==> src/rtl/rx_lane_deskew_packer.sv <==
// rtl/rx_lane_deskew_packer.sv - 4-lane sync-byte aligner, deskew FIFOs and 32-bit repacker (option macro: RX_SYNC_1BIT_ERR_EN)
module rx_lane_deskew_packer #(
  parameter int SKEW_DEPTH = 4,
  parameter int SKEW_MAX   = 3
) (
  input  logic        clk_s,
  input  logic        reset,
  input  logic        hsxx_clk_en,
  input  logic [31:0] lane_data,
  output logic [31:0] dataout,
  output logic        data_valid,
  output logic        rx_ready,
  output logic        sync_err
);
  localparam int PW = (SKEW_DEPTH > 1) ? $clog2(SKEW_DEPTH) : 1;
  localparam int CW = $clog2(SKEW_DEPTH + 1);
  localparam int SW = (SKEW_MAX > 0) ? $clog2(SKEW_MAX + 1) : 1;
  localparam logic [7:0] SYNC_BYTE = 8'hB8;

  typedef enum logic [2:0] {IDLE, HUNT, ALIGN, STREAM, ERROR} state_t;
  state_t state, state_nxt;

  logic [7:0]    prev_q   [4];
  logic [2:0]    offset_q [4];
  logic [3:0]    lane_sync;
  logic [SW-1:0] skew_cnt;
  logic [7:0]    fifo_mem [4][SKEW_DEPTH];
  logic [PW-1:0] wr_ptr   [4];
  logic [PW-1:0] rd_ptr   [4];
  logic [CW-1:0] fifo_cnt [4];

  logic [15:0] win      [4];
  logic [3:0]  sync_res [4];
  logic [7:0]  cand     [4];
  logic [3:0]  hit, full, nonempty, lane_wr, lane_drop;
  logic        hunting, pop, align_fail;

  // Returns {found, k}: lowest exact match wins; optionally falls back to lowest 1-bit match.
  function automatic logic [3:0] find_sync(input logic [15:0] w);
    logic [3:0] r;
    r = 4'd0;
`ifdef RX_SYNC_1BIT_ERR_EN
    for (int k = 7; k >= 0; k--) begin
      logic [7:0] x;
      x = w[k +: 8] ^ SYNC_BYTE;
      if ((x & (x - 8'd1)) == 8'd0) r = {1'b1, 3'(k)};
    end
`endif
    for (int k = 7; k >= 0; k--) begin
      if (w[k +: 8] == SYNC_BYTE) r = {1'b1, 3'(k)};
    end
    return r;
  endfunction

  assign hunting  = hsxx_clk_en && (state == HUNT || state == ALIGN);
  assign rx_ready = (state == STREAM);

  // Per-lane 16-bit window, sync search and byte extraction at the frozen offset.
  always_comb begin
    for (int i = 0; i < 4; i++) begin
      win[i]      = {lane_data[8*i +: 8], prev_q[i]};
      sync_res[i] = find_sync(win[i]);
      hit[i]      = hunting && !lane_sync[i] && sync_res[i][3];
      cand[i]     = win[i][offset_q[i] +: 8];
      full[i]     = (fifo_cnt[i] == CW'(SKEW_DEPTH));
      nonempty[i] = (fifo_cnt[i] != '0);
    end
  end

  // Next state plus FIFO write/pop strobes.
  always_comb begin
    state_nxt  = state;
    pop        = 1'b0;
    lane_wr    = '0;
    lane_drop  = '0;
    align_fail = 1'b0;
    if (!hsxx_clk_en) begin
      state_nxt = IDLE;
    end else begin
      case (state)
        IDLE:    state_nxt = HUNT;
        HUNT:    if (|hit) state_nxt = ALIGN;
        ALIGN: begin
          if (&lane_sync) begin
            state_nxt = STREAM;
          end else if (int'(skew_cnt) >= SKEW_MAX) begin
            state_nxt  = ERROR;
            align_fail = 1'b1;
          end
        end
        default: state_nxt = state;
      endcase
      pop = (state == STREAM) && (&nonempty);
      for (int i = 0; i < 4; i++) begin
        if (lane_sync[i] && (state == ALIGN || state == STREAM)) begin
          if (!full[i] || pop) lane_wr[i] = 1'b1;
          else                 lane_drop[i] = 1'b1;
        end
      end
    end
  end

  // State register and skew counter; the counter runs only while waiting in ALIGN.
  always_ff @(posedge clk_s) begin
    if (reset) begin
      state    <= IDLE;
      skew_cnt <= '0;
    end else begin
      state    <= state_nxt;
      skew_cnt <= (state == ALIGN && state_nxt == ALIGN) ? skew_cnt + SW'(1) : '0;
    end
  end

  // Previous-byte registers, lane sync flags and frozen offsets; cleared whenever the burst ends.
  always_ff @(posedge clk_s) begin
    if (reset || !hsxx_clk_en) begin
      lane_sync <= '0;
      for (int i = 0; i < 4; i++) begin
        prev_q[i]   <= 8'd0;
        offset_q[i] <= 3'd0;
      end
    end else begin
      for (int i = 0; i < 4; i++) begin
        prev_q[i] <= lane_data[8*i +: 8];
        if (hit[i]) begin
          lane_sync[i] <= 1'b1;
          offset_q[i]  <= sync_res[i][2:0];
        end
      end
    end
  end

  // Deskew FIFO storage; early lanes accumulate bytes until the last lane catches up.
  always_ff @(posedge clk_s) begin
    for (int i = 0; i < 4; i++) begin
      if (lane_wr[i]) fifo_mem[i][wr_ptr[i]] <= cand[i];
    end
  end

  // Deskew FIFO pointers and occupancy; all lanes pop together.
  always_ff @(posedge clk_s) begin
    if (reset || !hsxx_clk_en) begin
      for (int i = 0; i < 4; i++) begin
        wr_ptr[i]   <= '0;
        rd_ptr[i]   <= '0;
        fifo_cnt[i] <= '0;
      end
    end else begin
      for (int i = 0; i < 4; i++) begin
        if (lane_wr[i])
          wr_ptr[i] <= (wr_ptr[i] == PW'(SKEW_DEPTH - 1)) ? '0 : wr_ptr[i] + PW'(1);
        if (pop)
          rd_ptr[i] <= (rd_ptr[i] == PW'(SKEW_DEPTH - 1)) ? '0 : rd_ptr[i] + PW'(1);
        fifo_cnt[i] <= fifo_cnt[i] + CW'(lane_wr[i]) - CW'(pop);
      end
    end
  end

  // Registered output word, valid strobe and error pulse.
  always_ff @(posedge clk_s) begin
    if (reset) begin
      dataout    <= 32'd0;
      data_valid <= 1'b0;
      sync_err   <= 1'b0;
    end else begin
      data_valid <= pop;
      sync_err   <= align_fail || (|lane_drop);
      if (pop) begin
        for (int i = 0; i < 4; i++) dataout[8*i +: 8] <= fifo_mem[i][rd_ptr[i]];
      end
    end
  end
endmodule

==> config.mk <==
export PLATFORM = ihp-sg13g2
export DESIGN_NAME = rx_lane_deskew_packer
export DESIGN_NICKNAME = d
export VERILOG_FILES = /design/src/rtl/rx_lane_deskew_packer.sv
export SDC_FILE = /design/constraint.sdc
export NUM_CORES = 1
export LEC_CHECK = 0
export BUFFER_PORTS_ARGS = -buffer_cell sg13g2_buf_2
export CAP_MARGIN = 25
export CORE_UTILIZATION = 56
export CTS_CLUSTER_SIZE = 4
export DETAILED_ROUTE_END_ITERATION = 6
export HOLD_SLACK_MARGIN = 0.02
export PLACE_DENSITY_LB_ADDON = 0.3
export RECOVER_POWER = 50
export SETUP_SLACK_MARGIN = 0.15
export SYNTH_ARGS = -nofsm -noshare
export SYNTH_HDL_FRONTEND = slang
export SYNTH_SLANG_ARGS = --single-unit
==> constraint.sdc <==
create_clock -name clk_s -period 2.25 [get_ports clk_s]
set_input_delay 0.1125 -clock clk_s [delete_from_list [all_inputs] [get_ports clk_s]]
set_output_delay 0.1125 -clock clk_s [all_outputs]
set_load 0.02 [all_outputs]
[Word level (Yosys, flattened, before mapping)]
Memory sizes are Yosys's and may differ from the RTL's.
Index checks and enable logic that the tools add are counted.
Storage, ports and cells
  flip-flop bits (word level): 43
  RAM bits: 200
  output and inout bits: 35
  logic and storage cells: 314
  memories: 6
Memories
  fifo_mem: words 4, width 32, rd ports 4, clocked after memory_dff 0, wr ports 4, RTL line 27  | logic [7:0] fifo_mem [4][SKEW_DEPTH];
  prev_q: words 4, width 8, rd ports 4, clocked after memory_dff 0, wr ports 4, RTL line 23  | logic [7:0] prev_q [4];
  fifo_cnt: words 4, width 3, rd ports 4, clocked after memory_dff 0, wr ports 4, RTL line 30  | logic [CW-1:0] fifo_cnt [4];
  offset_q: words 4, width 3, rd ports 4, clocked after memory_dff 0, wr ports 4, RTL line 24  | logic [2:0] offset_q [4];
  rd_ptr: words 4, width 2, rd ports 4, clocked after memory_dff 0, wr ports 4, RTL line 29  | logic [PW-1:0] rd_ptr [4];
  wr_ptr: words 4, width 2, rd ports 4, clocked after memory_dff 0, wr ports 4, RTL line 28  | logic [PW-1:0] wr_ptr [4];
Operators by class
  add/sub/neg operators: 17
  magnitude comparators: 13
  equality and inequality tests: 48
  shift-type cells: 4
  multiplexer cells: 142
  bitwise operators: 29
  reductions and logical operators: 46
Operators with widths (number)
  $eq 8x8->1 const B: 32
  $mux 4: 34
  $mux 32: 4
  $mux 8: 16
  $bmux 8 s2: 4
  $demux 8 s2: 4
  $shiftx 16x4->8: 4
  $mux 1: 51
  $mux 3: 12
  $mux 2: 16
  $ge 3x3->1 const B: 8
  $not 2->3: 8
  $or 1x1->1: 20
  $logic_and 1x1->1: 19
  $add 2x1->2 const B: 9
  $eq 2x2->1 const B: 8
  $add 3x1->3: 4
  $eq 3x3->1 const B: 4
  $lt 3x1->1 const B: 4
  $reduce_bool 3->1: 4
  $sub 3x1->3: 4
  $eq 3x2->1 const B: 3
  $logic_not 1->1: 9
  $pmux 3 s3: 1
  other kinds (8): 17

[Logic depth before layout (Yosys ltp)]
Gate-level depths: netlist (run 1).
  depth in word-level cells: 18
  depth in mapped cells: 11

[Worst setup path after synthesis (run 1)]
No wires, ideal clock.
  kind: reg-to-reg
  start: register state[1]
  end: memory fifo_mem[0][24] in the netlist's numbering
  library setup time: 0.122 ns
  data arrival time: 1.422 ns
  data required time: 2.128 ns
  slack: 0.706 ns
  stages on the path, launching flop included: 11
  buffers on the path: 3
  clock period less this slack: 1.544 ns
  cell sequence: dfrbpq_1 -> buf_8 -> nand3b_1 -> nor4_2 -> nand3_1 -> buf_4 -> o21ai_1 -> nand3_1 -> nor2_2 -> buf_8 -> mux2_1
RTL lines
  start, declared: RTL line 21  | state_t state, state_nxt;
  start signal, assigned: RTL line 109  | state <= state_nxt;
  end, declared: RTL line 27

==> flow_summary.yaml, run 1 <==
status:
  status: "finished with violations"
  failed_checks: "max-fanout violations"
synth:
  yosys.cell_types.count: 33
  ys_ff_latch: 243
  yosys_warnings: 1
  syn_inst: 1121
  syn-cell-area_um2: 22800
  ys_seq_area_share_pct: 52.3
  syn_area_per_cell_um2: 20.3
routing:
  vias: 9289
  drc: 0
  ant_nets: 0
  routed_wl_um: 40200
  firstDrtPassIters: 5
  avgViaCountPerCell: 6.03
  drtIter0Drc: 650
  wl_per_cell_um: 26.1
floorplan:
  io_pins: 70
  die_h_um: 237
  tap_cells: 0
  num_rows: 52
  die_w_um: 237
  initial_utilization_pct: 57.6
  die_area_um2: 56000
  coreArea_um2: 39500
pwr:
  power_frac_seq_pct: 45.0
  ir_drop_mv: 10.7
  p_clk_share_pct: 52.9
  pwr-share-comb_pct: 2.1
  power_density_nw_per_um2: 450
  p_sw_w: 0.00195
  power.leakage_nw: 888
  netSwitchingFraction_pct: 14.9
  power_w: 0.0131
  p_int_w: 0.0112
timing:
  slew_headroom_pct: 82.6
  min_period_ns: 2.00
  final_hold_viol_count: 0
  rsz0062_at_grt: "no"
  setup_viol: 0
  timing.fmax_mhz: 501
  drv_fanout: 1
  final-max-slew-violation-count: 0
  layout_worst_path_cycle_share_pct: 88.7
  clock_skew_ns: 0.00549
  tightestPinTransition_ns: 0.437
  setup_tns_ns: 0
worst_setup_path:
  crit_path_start: "state[1]$_SDFF_PP0_"
  reg2reg_slack_ns: 0.25
  endpoint: "fifo_mem[3][23]$_DFFE_PP_"
  arrival_ns: 2.26
  path_max_fanout: 8
  critPathRequiredTime_ns: 2.51
  path_class: "flop to flop"
  r2r_end: "fifo_mem[3][23]$_DFFE_PP_"
  ff2ff_path_depth: 7
  crit_path_start_kind: "flop"
  endpoint_kind: "flop"
  timing.rr.start: "state[1]$_SDFF_PP0_"
place:
  port-buffer-count: 69
  dpl.hpwl_um: 27900
  gp_congestion: 0.499
finish:
  syn_to_final_growth_pct: 28.1
  nNetsFinal: 1573
  final_cell_mix: "243 x dfrbpq_1, 243 x tiehi, 160 x mux2_1, 115 x nand2_1, 109 x buf_1"
  drive_gt1_share_pct: 7.60
  antenna_cells: 0
clock_tree:
  cts_sinks: 243
  cts_buffers: 78
  cts_root_buffer: "buf_8"
  clock_latency_ns: 0.39
  path_clk_slew_ns: 0.02
  clk_path_buf_depth: 3
  cts-htree-levels: 4
  cts_tree: "done"
min_path:
  hp-class: "input port to flop"
grt:
  grt_usage_pct: 9.62
  grt_start_max_net_pins: 17
  grt_pass1_vias: 9690
  antenna_found_initial: 0
  overflow: 0
  grt_pass1_wl_um: 64300
job:
  maxCapViolCount: 0
==> registers in the layout, indices dropped and copies added (netlist names), 2 cells and up <==
register,flops
dataout,32
fifo_cnt,12
fifo_mem,128
lane_sync,4
offset_q,12
prev_q,32
rd_ptr,8
skew_cnt,2
state,3
wr_ptr,8
==> power groups by stage <==
stage | Combinational, W | Sequential (W) | Clock (W)
finish | 0.000282 | 0.00590 | 0.00694
CTS | 0.000268 | 0.00590 | 0.00698
global route | 0.000311 | 0.00590 | 0.00718
global placement | 0.000225 | 0.00594 | 0
detailed placement | 0.000230 | 0.00594 | 0
floorplan | 0.000163 | 0.00593 | 0
==> Yosys cell counts, drive strengths merged <==
master | count | area [um2]
nand2 | 115 | 835
and2 | 23 | 209
dfrbpq | 243 | 11900
and3 | 6 | 76.2
nand2b | 23 | 209
a21o | 7 | 88.9
tiehi | 1 | 7.26
and4 | 2 | 29.0
inv | 53 | 288
or3 | 1 | 12.7
or4 | 1 | 14.5
mux4 | 61 | 2320
nor3 | 31 | 281
or2 | 1 | 9.07
nand4 | 8 | 87.1
a221oi | 1 | 14.5
nand3 | 20 | 181
xor2 | 11 | 160
a22oi | 16 | 174
buf | 81 | 670
o21ai | 47 | 426
nor4 | 17 | 196
xnor2 | 14 | 203
a21oi | 68 | 617
nor2b | 19 | 172
nor2 | 89 | 653
nand3b | 2 | 25.4
mux2 | 160 | 2900
==> through the flow <==
step	hold slack, ns	util (%)	setup WS (ns)	instances	instance area [um2]
2_1_floorplan	0.199	-	0.706	1363	24500
3_3_place_gp	0.264	63.2	0.391	1421	25000
3_5_place_dp	0.265	63.2	0.312	1421	25000
4_1_cts	0.227	73.9	0.214	1537	29200
5_1_grt	0.231	73.8	0.121	1540	29200
6_report	0.253	73.8	0.254	1540	29200
==> worst max-delay path: stages, from the launching register on <==
cell      delay, ns
dfrbpq_1       0.24
nor2b_1        0.34
nand2_1        0.29
o21ai_1        0.33
nand3_1        0.15
nor2_1         0.08
buf_1          0.23
mux2_1         0.21
==> what timing repair did <==
item,in CTS,in global routing
setup buffers,0,3
hold endpoints to repair,36,0
resized for setup,0,1
hold buffers,34,0
setup endpoints to repair,0,54
==> final cells by class <==
| type | instances | area [um2] |
|---|---|---|
| clock buffer | 81 | 3650 |
| clock inverter | 1 | 5.44 |
| fill | 1529 | 10400 |
| inverter | 53 | 288 |
| multi-input combinational | 743 | 9900 |
| sequential | 243 | 11900 |
| tie | 243 | 1760 |
| timing repair buffer | 176 | 1650 |
==> worst min-delay path by stage <==
stage | from | slack (ns) | to | cells after the start
after floorplan | lane_data[7] | 0.20 | prev_q[0][7]$_SDFF_PP0_ | 1
after global placement | lane_data[23] | 0.26 | prev_q[2][7]$_SDFF_PP0_ | 2
after detailed placement | lane_data[15] | 0.27 | prev_q[1][7]$_SDFF_PP0_ | 2
after CTS | lane_data[15] | 0.23 | prev_q[1][7]$_SDFF_PP0_ | 3
after global routing | lane_data[7] | 0.23 | prev_q[0][7]$_SDFF_PP0_ | 3
final | lane_data[15] | 0.25 | prev_q[1][7]$_SDFF_PP0_ | 3
==> logic make-up after synthesis <==
logic type      after synthesis  share of synthesized area [%]
compound gates              139                           5.80
mux                         221                           23.0
other cells                   1                         0.0319
simple gates                358                           13.1
xor+xnor                     25                           1.59
buf+inv                     134                           4.21
flops                       243                           52.3
==> metal layers <==
layer   global-route usage, %  share of wire [%]  wire (um)  up-vias
Metal1                      -                  -          -     4805
Metal2                   25.9                 57      22800     4202
Metal3                   13.5                 39      15700      278
Metal4                  0.326                4.3       1730        4
Metal5                      0              0.035         14        -
No activity file was read; power rests on OpenSTA's default activity.
==> run 2: changes to the inputs <==
--- a/config.mk
+++ b/config.mk
@@ -5,6 +5,7 @@
 export SDC_FILE = /design/constraint.sdc
 export NUM_CORES = 1
 export LEC_CHECK = 0
+export ABC_AREA = 1
 export BUFFER_PORTS_ARGS = -buffer_cell sg13g2_buf_2
 export CAP_MARGIN = 25
 export CORE_UTILIZATION = 56
==> run 2 against run 1 <==
  * The flow still finishes with violations (max-fanout violations)
  * Cell area rose by 3.0%
  * Combinational power rose by 26%
  * Area after synthesis rose by 3.5%
  * Die area rose by 3.0%
  * Maximum frequency rose by 3.6%
  * Register-to-register slack improved by 0.07 ns
  * Setup slack improved by 0.070 ns
  * Worst hold slack got worse by 0.16 ns
  * Via count rose by 22%
  * Clock skew barely moved
  * Global-route usage rose by 0.61 points
  * Core utilization fell by 0.45 points
  * Largest cell class unchanged
  * Highest routed layer unchanged
==> flow_summary.yaml, run 2 <==
floorplan:
  coreArea_um2: 41000
  tap_cells: 0
  io_pins: 70
  die_area_um2: 57700
  initial_utilization_pct: 57.5
  num_rows: 53
  die_w_um: 240
  die_h_um: 240
synth:
  ys_ff_latch: 243
  yosys.cell_types.count: 33
  synthSimpleGateAreaFrac_pct: 20.2
  synth.top_cell.area_share_pct: 50.5
  muxShareOfSynthArea_pct: 7.39
  syn_area_per_cell_um2: 15.1
  synth_xor_area_share_pct: 0.554
  yosys_warnings: 1
  synth_comb_area_leader: "simple AND/OR/NAND/NOR gates"
  synthTopCellsByCount: "262 x nand2_1, 243 x dfrbpq_1, 219 x nor2_1"
  synth_area_leaders: "dfrbpq_1 51%, nand2_1 8.1%, mux2_1 7.4%"
  ys.flop_type: "dfrbpq_1"
  ys_seq_area_share_pct: 50.5
  synth_compound_area_share_pct: 14.8
  syn-cell-area_um2: 23600
  synth_area_leader_cell: "dfrbpq_1"
  syn_inst: 1559
  synth_most_common_cell: "nand2_1"
pwr:
  ir_drop_mv: 7.89
  power_density_nw_per_um2: 439
  power.leakage_nw: 897
worst_setup_path:
  critPathRequiredTime_ns: 2.50
  r2r_end: "fifo_mem[3][18]$_DFFE_PP_"
  path_class: "flop to flop"
  timing.rr.start: "state[2]$_SDFF_PP0_"
  endpoint_kind: "flop"
  path_max_fanout: 8
  reg2reg_slack_ns: 0.32
  ff2ff_path_depth: 12
  crit_path_start_kind: "flop"
  arrival_ns: 2.18
finish:
  drive_gt1_share_pct: 6.53
  largest_reg_flops: 128
  fillers: 1798
  final_cell_mix: "263 x nand2_1, 243 x dfrbpq_1, 243 x tiehi, 220 x nor2_1, 185 x o21ai_1"
  nNetsFinal: 2023
  ff_latch_area_um2: 11900
  syn_to_final_growth_pct: 27.4
  multiInputGateArea_um2: 10100
  antenna_cells: 0
  final_common_cell: "nand2_1"
place:
  gp_congestion: 0.502
  port-buffer-count: 69
  dpl.hpwl_um: 31800
clock_tree:
  cts_buffers: 78
  cts_root_buffer: "buf_8"
  path_clk_slew_ns: 0.02
  clock_latency_ns: 0.39
  clk_path_buf_depth: 3
  cts-htree-levels: 4
  cts_tree: "done"
  cts_sinks: 243
timing:
  final_hold_viol_count: 0
  clock_skew_ns: 0.00534
  whs_ns: 0.0882
  final-max-slew-violation-count: 0
  min_period_ns: 1.93
  rsz0062_at_grt: "no"
  layout_worst_path_cycle_share_pct: 85.6
  timing.fmax_mhz: 519
  setup_tns_ns: 0
  slew_headroom_pct: 79.0
  tightestPinTransition_ns: 0.526
  drv_fanout: 1
  setup_viol: 0
grt:
  overflow: 0
  grt_pass1_wl_um: 71700
  grt_pass1_vias: 11300
  grt_usage_pct: 10.2
  grt_start_max_net_pins: 17
  antenna_found_initial: 0
min_path:
  worstHoldPathCells: 4
  hp-class: "input port to flop"
  min_to: "fifo_cnt[2][0]$_SDFF_PP0_"
  min_from: "reset"
job:
  maxCapViolCount: 0
routing:
  wl_metal2_um: 24400
  ant_nets: 0
  wl_per_cell_um: 22.3
  dr_wl_metal4_um: 1780
  routed_wl_um: 44300
  avgViaCountPerCell: 5.69
  drtIter0Drc: 741
  dr_wl_metal3_um: 18200
  vias: 11300
  drc: 0
  firstDrtPassIters: 5
status:
  failed_checks: "max-fanout violations"
  status: "finished with violations"
==> run 2: changes by cell type after synthesis, sizes merged, moves of 8 or more <==
cell    before  now
nand2      115  269
o21ai       47  185
nor2        89  221
inv         53  159
mux2       160   96
mux4        61    0
a21oi       68  124
a221oi       1   34
and2        23    1
nor4        17    2
nor3        31   39
xnor2       14    6
xor2        11    3
==> run 2: critical path, cell delays in order (launching register included) <==
cell      delay [ns]
dfrbpq_1        0.22
inv_8           0.04
nand2_1         0.12
nor2_1          0.15
nand2_2         0.09
nor2_2          0.13
nand2_2         0.18
a21oi_2         0.18
inv_4           0.05
nor3_1          0.25
buf_1           0.25
nand2_1         0.09
o21ai_1         0.05
==> run 2: final cells by class <==
| cell class | instances | share of cell area, % |
|---|---|---|
| Multi-Input combinational cell | 1076 | 33.7 |
| Sequential cell | 243 | 39.6 |
| Tie cell | 243 | 5.87 |
| Clock inverter | 1 | 0.0181 |
| Clock buffer | 81 | 12.2 |
| Timing Repair Buffer | 187 | 5.69 |
| Inverter | 159 | 2.97 |
==> run 2: stage by stage <==
step	cell area, um2	power, W	std cells	util (%)	worst slack, ns
6_report	30000	0.0132	1990	73.3	0.324
5_1_grt	30000	0.0135	1990	73.3	0.156
4_1_cts	30100	0.0132	1990	73.5	0.457
3_5_place_dp	25900	0.00620	1876	63.3	0.471
3_3_place_gp	25900	0.00619	1876	63.3	0.540
2_1_floorplan	25300	0.00610	1801	-	0.797
==> run 2: what timing repair did <==
item / CTS / global route
resized for setup: 0 / 0
endpoints found under the setup margin: 0 / 0
hold buffers: 32 / 0
setup buffers: 0 / 0
endpoints found under the hold margin: 32 / 0
==> run 2: cells by family (layout without fill, tap and decap cells) <==
kind of cell	Yosys count	in the layout
AND/OR/NAND/NOR	611	611
AO/OA/AOI/OAI	360	360
flip-flops	243	243
buffers and inverters	239	428
multiplexers	96	96
XOR/XNOR	9	9
other	1	243
==> run 2: report_power, final <==
part / total, W / switching, W / internal (W)
Combinational: 0.000354 / 0.000235 / 0.000120
Clock: 0.00698 / 0.00181 / 0.00517
Sequential: 0.00585 / 0.0000209 / 0.00583
Total: 0.0132 / 0.00206 / 0.0111
==> run 2: worst max-delay path by stage <==
| stage | startpoint | endpoint | slack, ns |
|---|---|---|---|
| finish | state[2]$_SDFF_PP0_ | fifo_mem[3][18]$_DFFE_PP_ | 0.32 |
| global placement | state[2]$_SDFF_PP0_ | fifo_mem[3][5]$_DFFE_PP_ | 0.54 |
| detailed placement | state[2]$_SDFF_PP0_ | fifo_mem[0][9]$_DFFE_PP_ | 0.47 |
| floorplan | state[2]$_SDFF_PP0_ | fifo_mem[2][30]$_DFFE_PP_ | 0.80 |
| global route | state[2]$_SDFF_PP0_ | fifo_mem[2][23]$_DFFE_PP_ | 0.16 |
| CTS | state[2]$_SDFF_PP0_ | fifo_mem[0][9]$_DFFE_PP_ | 0.46 |
==> run 2: per-layer routing <==
layer	up-vias	track usage, %	share of wire (%)
Metal3	326	15.1	41
Metal2	5024	27.0	55
Metal5	-	0	0.052
Metal1	5972	-	-
Metal4	3	0.0984	4.0
==> run 3: changes to the inputs <==
--- a/config.mk
+++ b/config.mk
@@ -12,6 +12,7 @@
 export CTS_CLUSTER_SIZE = 4
 export DETAILED_ROUTE_END_ITERATION = 6
 export HOLD_SLACK_MARGIN = 0.02
+export MAX_ROUTING_LAYER = Metal4
 export PLACE_DENSITY_LB_ADDON = 0.3
 export RECOVER_POWER = 50
 export SETUP_SLACK_MARGIN = 0.15
==> run 3 against run 2 <==
  * The run still ends with max-fanout violations unresolved
  * Die area stayed put
  * Power hardly changed
  * Sequential power hardly changed
  * Clock skew hardly changed
  * Global-route usage is 3.9 points higher
  * Critical path depth is 2 lower
  * Critical path type unchanged
  * Cell area stayed put
  * Critical endpoint is now fifo_mem[0][15]$_DFFE_PP_
  * Clock power hardly changed
  * Combinational power hardly changed
  * Cell count stayed put
==> flow_summary.yaml, run 3 (synthesized netlist as in run 2, its figures left out) <==
min_path:
  min_to: "fifo_cnt[2][0]$_SDFF_PP0_"
  min_from: "reset"
  hp-class: "input port to flop"
  worstHoldPathCells: 4
clock_tree:
  cts_tree: "done"
  clk_path_buf_depth: 3
  clock_latency_ns: 0.39
  cts_buffers: 78
  cts_root_buffer: "buf_8"
  cts_sinks: 243
  cts-htree-levels: 4
  ctsResizeCount: 0
  path_clk_slew_ns: 0.02
  postCtsSetupBuffers: 0
routing:
  firstDrtPassIters: 5
  avgViaCountPerCell: 5.69
  vias: 11300
  routed_wl_um: 44300
  ant_nets: 0
  wl_per_cell_um: 22.3
  drtIter0Drc: 715
  drc: 0
finish:
  final_cell_mix: "263 x nand2_1, 243 x dfrbpq_1, 243 x tiehi, 220 x nor2_1, 185 x o21ai_1"
  final_common_cell: "nand2_1"
  utilization_pct: 73.3
  final_cells: 1990
  nNetsFinal: 2023
  syn_to_final_growth_pct: 27.4
  drive_gt1_share_pct: 6.53
  largest_reg_flops: 128
  antenna_cells: 0
  fin_area_um2: 30000
timing:
  timing.fmax_mhz: 517
  final_hold_viol_count: 0
  drv_fanout: 1
  setup_viol: 0
  clock_skew_ns: 0.00567
  setup_tns_ns: 0
  tightestPinTransition_ns: 0.533
  rsz0062_at_grt: "no"
  min_period_ns: 1.93
  final-max-slew-violation-count: 0
  layout_worst_path_cycle_share_pct: 85.9
  slew_headroom_pct: 78.8
worst_setup_path:
  critPathRequiredTime_ns: 2.51
  arrival_ns: 2.19
  endpoint_kind: "flop"
  crit_path_start_kind: "flop"
  r2r_end: "fifo_mem[0][15]$_DFFE_PP_"
  ff2ff_path_depth: 10
  path_class: "flop to flop"
  reg2reg_slack_ns: 0.32
  path_max_fanout: 8
  timing.rr.start: "state[2]$_SDFF_PP0_"
pwr:
  power_density_nw_per_um2: 439
  power.leakage_nw: 897
  ir_drop_mv: 7.89
floorplan:
  die_h_um: 240
  num_rows: 53
  io_pins: 70
  tap_cells: 0
  die_area_um2: 57700
  initial_utilization_pct: 57.5
  die_w_um: 240
  coreArea_um2: 41000
status:
  status: "finished with violations"
  failed_checks: "max-fanout violations"
grt:
  grt_use_metal4_pct: 0.121
  grt_pass1_vias: 11400
  metal3_usage_pct: 15.1
  overflow: 0
  grt_pass1_wl_um: 71900
  grt_start_max_net_pins: 17
  use_metal2_pct: 27.0
  antenna_found_initial: 0
  gr-max-usage-layer: "Metal2"
  grt_usage_pct: 14.1
place:
  dpl-instance-area_um2: 25900
  dpl.hpwl_um: 31800
  dp_cells: 1876
  gp_congestion: 0.623
  port-buffer-count: 69
job:
  maxCapViolCount: 0
[run 3: worst max path at each step]
stage | cells after the start | slack [ns] | startpoint | endpoint
detailed placement | 10 | 0.47 | state[2]$_SDFF_PP0_ | fifo_mem[0][9]$_DFFE_PP_
global placement | 10 | 0.54 | state[2]$_SDFF_PP0_ | fifo_mem[3][5]$_DFFE_PP_
floorplan | 11 | 0.80 | state[2]$_SDFF_PP0_ | fifo_mem[2][30]$_DFFE_PP_
finish | 10 | 0.32 | state[2]$_SDFF_PP0_ | fifo_mem[0][15]$_DFFE_PP_
global route | 12 | 0.16 | state[2]$_SDFF_PP0_ | fifo_mem[2][23]$_DFFE_PP_
CTS | 10 | 0.46 | state[2]$_SDFF_PP0_ | fifo_mem[0][9]$_DFFE_PP_
[run 3: power by group]
group | switching, W | internal, W
sequential | 0.0000207 | 0.00583
combinational | 0.000235 | 0.000120
clock | 0.00180 | 0.00517
total | 0.00206 | 0.0111
[run 3: through the flow]
step | total power [W] | worst slack (ns) | hold WS, ns
3_5_place_dp | 0.00620 | 0.471 | 0.268
2_1_floorplan | 0.00610 | 0.797 | 0.203
5_1_grt | 0.0135 | 0.157 | 0.0928
4_1_cts | 0.0132 | 0.457 | 0.0767
3_3_place_gp | 0.00619 | 0.540 | 0.266
6_report | 0.0132 | 0.317 | 0.0996
[run 3: cell type report]
cell class                      count  area (um2)
Sequential cell                   243       11900
Timing Repair Buffer              187        1710
Inverter                          159         891
Clock inverter                      1        5.44
Fill cell                        1798       10900
Tie cell                          243        1760
Clock buffer                       81        3650
Multi-Input combinational cell   1076       10100
[run 3: worst max-delay path, stage by stage (launching register included)]
cell and delay (ns):
dfrbpq_1 0.22, inv_8 0.04, nand2_1 0.13, nor2_1 0.14
nand2_2 0.09, nor2_2 0.13, nand2_2 0.18, a21oi_2 0.13
inv_2 0.08, nor2b_1 0.42, mux2_1 0.27
[run 3: repair_timing]
action | 4_1_cts | 5_1_grt
hold buffers | 32 | 0
setup endpoints to repair | 0 | 0
hold endpoints to repair | 32 | 0
[run 3: layer usage]
metal | routed length [um] | share of wire [%]
Metal3 | 18100 | 41
Metal4 | 1740 | 3.9
Metal2 | 24400 | 55
Metal5 | 0 | 0
